===== config.mk =====
export PLATFORM = asap7
export DESIGN_NAME = fpu_normalize
export DESIGN_NICKNAME = d
export VERILOG_FILES = /design/src/rtl/fpu_normalize.sv
export SDC_FILE = /design/constraint.sdc
export NUM_CORES = 1
export LEC_CHECK = 0
export BUFFER_PORTS_ARGS = -buffer_cell BUFx2_ASAP7_75t_R
export CORE_MARGIN = 1
export CORE_UTILIZATION = 45
export CORNER = TC
export DETAILED_ROUTE_END_ITERATION = 6
export GPL_TIMING_DRIVEN = 0
export HOLD_SLACK_MARGIN = 8.0
export PLACE_DENSITY = 0.66
export SLEW_MARGIN = 25
export SYNTH_ARGS = -nofsm -noshare
export SYNTH_HDL_FRONTEND = slang
export SYNTH_SLANG_ARGS = --single-unit
export TNS_END_PERCENT = 30

===== constraint.sdc =====
# times in ps, capacitances in fF
create_clock -name CLK -period 660 [get_ports CLK]
set_input_delay 66 -clock CLK [delete_from_list [all_inputs] [get_ports CLK]]
set_output_delay 66 -clock CLK [all_outputs]
set_load 3 [all_outputs]

===== src/rtl/fpu_normalize.sv =====
// Post-add normalization stage: turns the raw adder significand into the
// hidden+fraction+G form and sticky bit that the rounding stage expects.
module fpu_normalize #(
    parameter int MW   = 28,
    parameter int EW   = 8,
    parameter int EMAX = 255
) (
    input  logic          CLK,
    input  logic          RST,
    input  logic          in_valid,
    input  logic [MW-1:0] Mraw,
    input  logic [EW-1:0] Ez_in,
    input  logic          Sz_in,
    input  logic          eff_sub,
    input  logic [1:0]    R_mode_ext,
    output logic          out_valid,
    output logic [24:0]   After_norm,
    output logic          T,
    output logic          Sz,
    output logic [EW-1:0] Ez_norm,
    output logic          ovf_pre,
    output logic          denorm,
    output logic          zero
);

    logic          s1_valid;
    logic [MW-1:0] s1_mraw;
    logic [EW-1:0] s1_ez;
    logic          s1_sz;
    logic          s1_sub;
    logic [1:0]    s1_rm;
    logic          s1_carry;
    logic          s1_iszero;
    logic [4:0]    s1_lzc;

    logic [4:0]    lzc_in;
    logic [4:0]    sh;
    logic [26:0]   s27;
    logic [EW:0]   ez9;
    logic          sz_n;
    logic          ovf_n;
    logic          den_n;
    logic          zero_n;

    // Leading-zero count of Mraw[26:0]; the highest set bit wins, 27 when empty.
    always_comb begin
        lzc_in = 5'd27;
        for (int i = 0; i < 27; i++) begin
            if (Mraw[i]) lzc_in = 5'(26 - i);
        end
    end

    always_ff @(posedge CLK or negedge RST) begin
        if (!RST) begin
            s1_valid  <= 1'b0;
            s1_mraw   <= '0;
            s1_ez     <= '0;
            s1_sz     <= 1'b0;
            s1_sub    <= 1'b0;
            s1_rm     <= 2'b00;
            s1_carry  <= 1'b0;
            s1_iszero <= 1'b0;
            s1_lzc    <= 5'd0;
        end else begin
            s1_valid  <= in_valid;
            s1_mraw   <= Mraw;
            s1_ez     <= Ez_in;
            s1_sz     <= Sz_in;
            s1_sub    <= eff_sub;
            s1_rm     <= R_mode_ext;
            s1_carry  <= Mraw[MW-1];
            s1_iszero <= (Mraw == '0);
            s1_lzc    <= lzc_in;
        end
    end

    // The left shift is capped so the exponent never drops below 1; anything
    // still unnormalized after the capped shift is a subnormal with exponent 0.
    always_comb begin
        sh     = 5'd0;
        s27    = '0;
        ez9    = '0;
        sz_n   = s1_sz;
        ovf_n  = 1'b0;
        den_n  = 1'b0;
        zero_n = 1'b0;
        if (s1_iszero) begin
            zero_n = 1'b1;
            if (s1_sub) sz_n = (s1_rm == 2'b11);
        end else if (s1_carry) begin
            s27 = {s1_mraw[27:2], s1_mraw[1] | s1_mraw[0]};
            ez9 = {1'b0, s1_ez} + 9'd1;
            if (ez9 >= 9'(EMAX)) begin
                ovf_n = 1'b1;
                ez9   = 9'(EMAX);
            end
        end else begin
            if (s1_ez > {3'b000, s1_lzc}) begin
                sh = s1_lzc;
            end else if (s1_ez != '0) begin
                sh = 5'(s1_ez - 8'd1);
            end
            s27 = s1_mraw[26:0] << sh;
            ez9 = {1'b0, s1_ez} - {4'b0000, sh};
            if (!s27[26]) begin
                den_n = 1'b1;
                ez9   = '0;
            end
        end
    end

    always_ff @(posedge CLK or negedge RST) begin
        if (!RST) begin
            out_valid  <= 1'b0;
            After_norm <= '0;
            T          <= 1'b0;
            Sz         <= 1'b0;
            Ez_norm    <= '0;
            ovf_pre    <= 1'b0;
            denorm     <= 1'b0;
            zero       <= 1'b0;
        end else begin
            out_valid  <= s1_valid;
            After_norm <= s27[26:2];
            T          <= s27[1] | s27[0];
            Sz         <= sz_n;
            Ez_norm    <= ez9[EW-1:0];
            ovf_pre    <= ovf_n;
            denorm     <= den_n;
            zero       <= zero_n;
        end
    end

endmodule


Yosys cells after proc, flatten, opt, wreduce, memory -nomap -nowiden
Index checks and enable logic that the tools add are counted.
{"block": "word_totals", "reg_bits": 87, "output_inout_bits": 39}
{"block": "classes", "n_addsub": 3, "n_lt_le_gt_ge": 2, "n_eq_ne": 1, "shift": 1, "muxes": 46, "n_bitwise": 2, "reduce_logical": 2}
{"operator": "$mux W5", "n": 28}
{"operator": "$mux W27", "n": 2}
{"operator": "$mux W8", "n": 4}
{"operator": "$logic_not A28 Y1", "n": 1}
{"operator": "$shl A27 B5 Y27", "n": 1}
{"operator": "$mux W1", "n": 10}
{"operator": "$add A8 B1 Y9 const B", "n": 1}
{"operator": "$ge A9 B8 Y1 const B", "n": 1}
{"operator": "$gt A8 B5 Y1", "n": 1}
{"operator": "$reduce_bool A8 Y1", "n": 1}
{"operator": "$sub A8 B5 Y8", "n": 1}
{"operator": "$sub A5 B1 Y5 const B", "n": 1}
{"operator": "$mux W2", "n": 2}
{"operator": "$eq A2 B2 Y1 const B", "n": 1}
{"operator": "$or A1 B1 Y1", "n": 2}

Longest topological paths before layout
{"block": "logic_depth", "ltp_word": 27, "depth_mapped": 18, "mapped_depth_nobuf": 15}

Least setup slack after synthesis
OpenSTA, ideal clock, no wires.
{"block": "synth_timing", "kind": "flip-flop to flip-flop", "start": "register s1_ez[4]", "end": "register Ez_norm[6]", "setup_time_ps": 20.9, "arrival_ps": 526.0, "required_time_ps": 639.1, "path_slack_ps": 113.1, "path_stages_with_launch": 18, "n_path_buf": 3, "synth_period_minus_slack_ps": 546.9, "cell_sequence": "DFFASRHQNx1 BUFx3 AO22x1 OA31x2 AO21x1 AND2x4 INVx6 BUFx3 BUFx3 FAx1 FAx1 FAx1 INVx1 FAx1 INVx1 AND2x2 XNOR2x2 AO32x2"}
{"block": "synth_via", "elab_chain_len": 9, "word_cells_on_any_way": 15}
{"element": "start: declaration", "line_no": "28", "rtl": "logic [EW-1:0] s1_ez;"}
{"element": "start signal: assignment", "line_no": "67", "rtl": "s1_ez <= Ez_in;"}
{"element": "$sub A5 B1 Y5 / $reduce_bool A8 Y1 (equally long branches)", "line_no": "101, 100"}
{"element": "$mux W5", "line_no": "100", "rtl": "end else if (s1_ez != '0) begin"}
{"element": "$mux W5", "line_no": "98", "rtl": "if (s1_ez > {3'b000, s1_lzc}) begin"}
{"element": "$mux W5", "line_no": "90", "rtl": "end else if (s1_carry) begin"}
{"element": "$mux W5", "line_no": "87", "rtl": "if (s1_iszero) begin"}
{"element": "$sub A8 B5 Y8 / $shl A27 B5 Y27 (equally long branches)", "line_no": "104, 103"}
{"element": "$mux W8", "line_no": "105", "rtl": "if (!s27[26]) begin"}
{"element": "$mux W8 *", "line_no": "90"}
{"element": "$mux W8 *", "line_no": "87"}
{"element": "via ez9[6]", "line_no": "39", "rtl": "logic [EW:0] ez9;"}
{"element": "end signal: assignment", "line_no": "127", "rtl": "Ez_norm <= ez9[EW-1:0];"}
{"element": "end: declaration", "line_no": "20", "rtl": "output logic [EW-1:0] Ez_norm,"}
The timed path passes the listed nets; every way through them passes the cells marked *. The select of a mux whose other input is x is not followed.

Final worst setup path
{"block": "layout_timing", "start": "register s1_ez[0]", "end": "register Ez_norm[6]"}
Same word-level chain as after synthesis.

==> metrics.csv <==
stage,metric,value,unit
clock_tree,cts_hold_buf,42,
clock_tree,clk_pin_slew,28,ps
synthesis,async_reset_ff_share,100.0,%
place,place_hpwl,1.530,mm
place,placed_cell_area,94.27,um2
power_and_ir_drop,switching_power,123.1,uW
setup_path,worstSetupStartpointType,flop,
clock_tree,cts_setup_buffers,0,
power_and_ir_drop,powerDensity,3401,nW/um2
grt,track_usage,9.865,%
drt,vias,6581,
setup_path,endpoint_kind,flop,
timing,worst_pin_slew,80.33,ps
clock_tree,root_buffer,BUFx4,
grt,globalRouteOverflowTotal,0,
setup_path,worst-endpoint-required,711,ps
drt,via_per_inst,7.076,
timing,period_share,90.81,%
setup_path,cpLargestDelayFamily,buffers and inverters,
drt,routed_wl,1.925,mm
drt,drcViolationCount,0,
setup_path,cpMostUsedCell,FAx1,
cells_and_area,final-seq-area,32.60,um2
timing,finClkSkew,5.000,ps
drt,drt_iter0_markers,245,
drt,wl_per_cell,2.070,um
power_and_ir_drop,power,339.4,uW
place,place_congestion,0.6155,
cells_and_area,fin_nets,874,
timing,fmax,1669,MHz
clock_tree,clock_sinks,86,
clock_tree,cts_buffers,9,
floorplan,core,177.2,um2
hold_path,min_path_type,in2reg,
timing,rsz0062_at_grt,no,
cells_and_area,postLayoutCoreUtil,56.33,%
synthesis,syn-cell-area,81.14,um2
synthesis,synth.avg_cell_area,0.1368,um2
floorplan,die_w,15.43,um
power_and_ir_drop,intPower,216.3,uW
setup_path,path_cells,"INVx1, AOI22x1, OA31x2, AO21x1, AND2x4, INVx6, BUFx3, BUFx3, FAx1, FAx1, FAx1, INVx1, FAx1, INVx1, AND2x2, XNOR2x2, AO32x2",
cells_and_area,fill_cells,971,
floorplan,die_y,15.43,um
timing,hold_viol_final,0,
clock_tree,clock_latency,67,ps
cells_and_area,layout_common_cells,"BUFx2, DFFASRHQNx1, TIEHIx1",
floorplan,start_util,45.80,%
setup_path,slowest_delay,84,ps
timing,period_minus_slack,599.3,ps
outcome,status,"finished, final reports clean",
setup_path,critPathArrivalTime,650,ps
clock_tree,h-tree-depth,3,
power_and_ir_drop,power.leakage,0.06902,uW
setup_path,crit_type,reg2reg,
clock_tree,cts-resized-gates,0,
setup_path,crit_buf_inv,6,
synthesis,yosys_warnings,1,
clock_tree,clockBufferDepth,2,
timing,finalSetupTns,0,ps
synthesis,yosysUniqueCellTypes,53,
floorplan,rows,49,
cells_and_area,area_growth,23.00,%
grt,first_global_vias,5959,
run,drv_cap,0,
cells_and_area,drive_above_1_share,37.14,%
grt,grt_pass1_wl,3.027,mm
setup_path,rrSetupSlack,61,ps
synthesis,yosys_most_used_dff,DFFASRHQNx1,
synthesis,netlist_instances,593,
timing,maxSlewHeadroom,74.90,%
power_and_ir_drop,ir_drop,0.9092,mV
setup_path,path_max_fanout,10,
cells_and_area,multi_input_area,40.82,um2
power_and_ir_drop,pwr-share-comb,34.3,%
floorplan,die_area,238.0,um2
place,io_buffer_count,81,
cells_and_area,diodes,0,
power_and_ir_drop,power_switching_share,36.26,%
grt,grt_max_degree,37,
timing,setup_viol,0,
synthesis,yosysSeqAreaShare,40.18,%
clock_tree,cts_tree,built,
power_and_ir_drop,seq_power_share,40.6,%
drt,drt.antenna.violating_nets,0,
cells_and_area,postLayoutCellArea,99.80,um2
power_and_ir_drop,power.share.clock,25.1,%
cells_and_area,final_common_cell,BUFx2,
drt,dr.pass1.iters,4,
floorplan,io_pins,82,
synthesis,ys_seq_elements,86,
setup_path,cp_slowest_cell,DFFASRHQNx1,
timing,final_max_slew_viol_count,0,
==> logic make-up (layout without fill, tap and decap cells) <==
kind of cell / Yosys count / count (layout) / synth area share [%]
AOI/OAI and AO/OA: 194 / 194 / 28.10
xor gates and xnor gates: 3 / 3 / 0.5930
other: 1 / 86 / 0.05391
adders and majority gates: 4 / 4 / 1.006
buffers and inverters: 124 / 278 / 9.452
and+or+nand+nor: 181 / 181 / 20.61
DFF: 86 / 86 / 40.18
==> stage by stage <==
step	hold slack, ps	instances	setup WS (ps)
after floorplan	44.84	678	113.1
after global placement	47.58	857	71.77
after detailed placement	47.49	859	66.97
after CTS	8.225	917	64.27
after global routing	8.749	930	39.69
final	13.91	930	60.67
==> synthesized netlist by cell type, types with 8 or more instances <==
master | instances | area (um2)
AND2x2 | 18 | 1.575
AND3x1 | 33 | 2.887
AO21x1 | 47 | 4.112
AO221x1 | 9 | 1.312
AO32x1 | 11 | 1.283
BUFx2 | 17 | 1.239
BUFx6f | 9 | 1.312
DFFASRHQNx1 | 86 | 32.60
INVx1 | 85 | 3.718
NAND2x1 | 20 | 1.750
NOR2x1 | 17 | 1.487
OA211x2 | 28 | 3.266
OA21x2 | 32 | 3.266
OAI21x1 | 15 | 1.750
OAI22x1 | 8 | 1.166
OR2x2 | 10 | 0.8748
OR3x1 | 51 | 4.461
OR4x1 | 17 | 1.735
==> final timing paths <==
kind / depth (start not counted) / to / start
max: 17 / Ez_norm[6] / s1_ez[0]
min: 2 / s1_ez[6] / Ez_in[6]
max reg2reg: 17 / Ez_norm[6] / s1_ez[0]
min reg2reg: 1 / out_valid / s1_valid
max in group asynchronous: 4 / s1_mraw[9] / RST
min in group asynchronous: 3 / Sz / RST
==> area by class of cell <==
| type | instances | share of cell area [%] |
|---|---|---|
| clock inverters | 7 | 0.5990 |
| well taps | 98 | 2.863 |
| inverters | 88 | 4.003 |
| multi-input cells | 382 | 40.91 |
| plain buffers | 36 | 3.682 |
| repair buffers | 138 | 10.59 |
| clock buffers | 9 | 0.9204 |
| tie cells | 86 | 3.769 |
| flip-flops and latches | 86 | 32.67 |
==> flip-flops by register name, summed over array words and instances (netlist names) <==
register and cells:
denorm 1, After_norm 25, s1_mraw 27, s1_carry 1
out_valid 1, s1_ez 8, Sz 1, zero 1
s1_sz 1, s1_valid 1, ovf_pre 1, s1_sub 1
s1_rm 2, s1_iszero 1, s1_lzc 5, T 1
Ez_norm 8
==> power by group through the flow <==
stage	logic [uW]	clock network (uW)	registers, uW
after global routing	122	91.6	138
after floorplan	82.7	0	140
after CTS	115	86.8	138
after global placement	108	0	142
final	116	85.1	138
after detailed placement	110	0	141
==> routing by layer <==
layer / wire length, um / global-route usage, % / up-vias
M1: - / - / 2499
M2: 739 / 22.88 / 3578
M3: 942 / 19.55 / 447
M4: 166 / 2.087 / 57
M5: 76 / 3.744 / 0
M6: 0 / 0 / 0
M7: 0 / 0 / -
No activity file was read; power rests on OpenSTA's default activity.
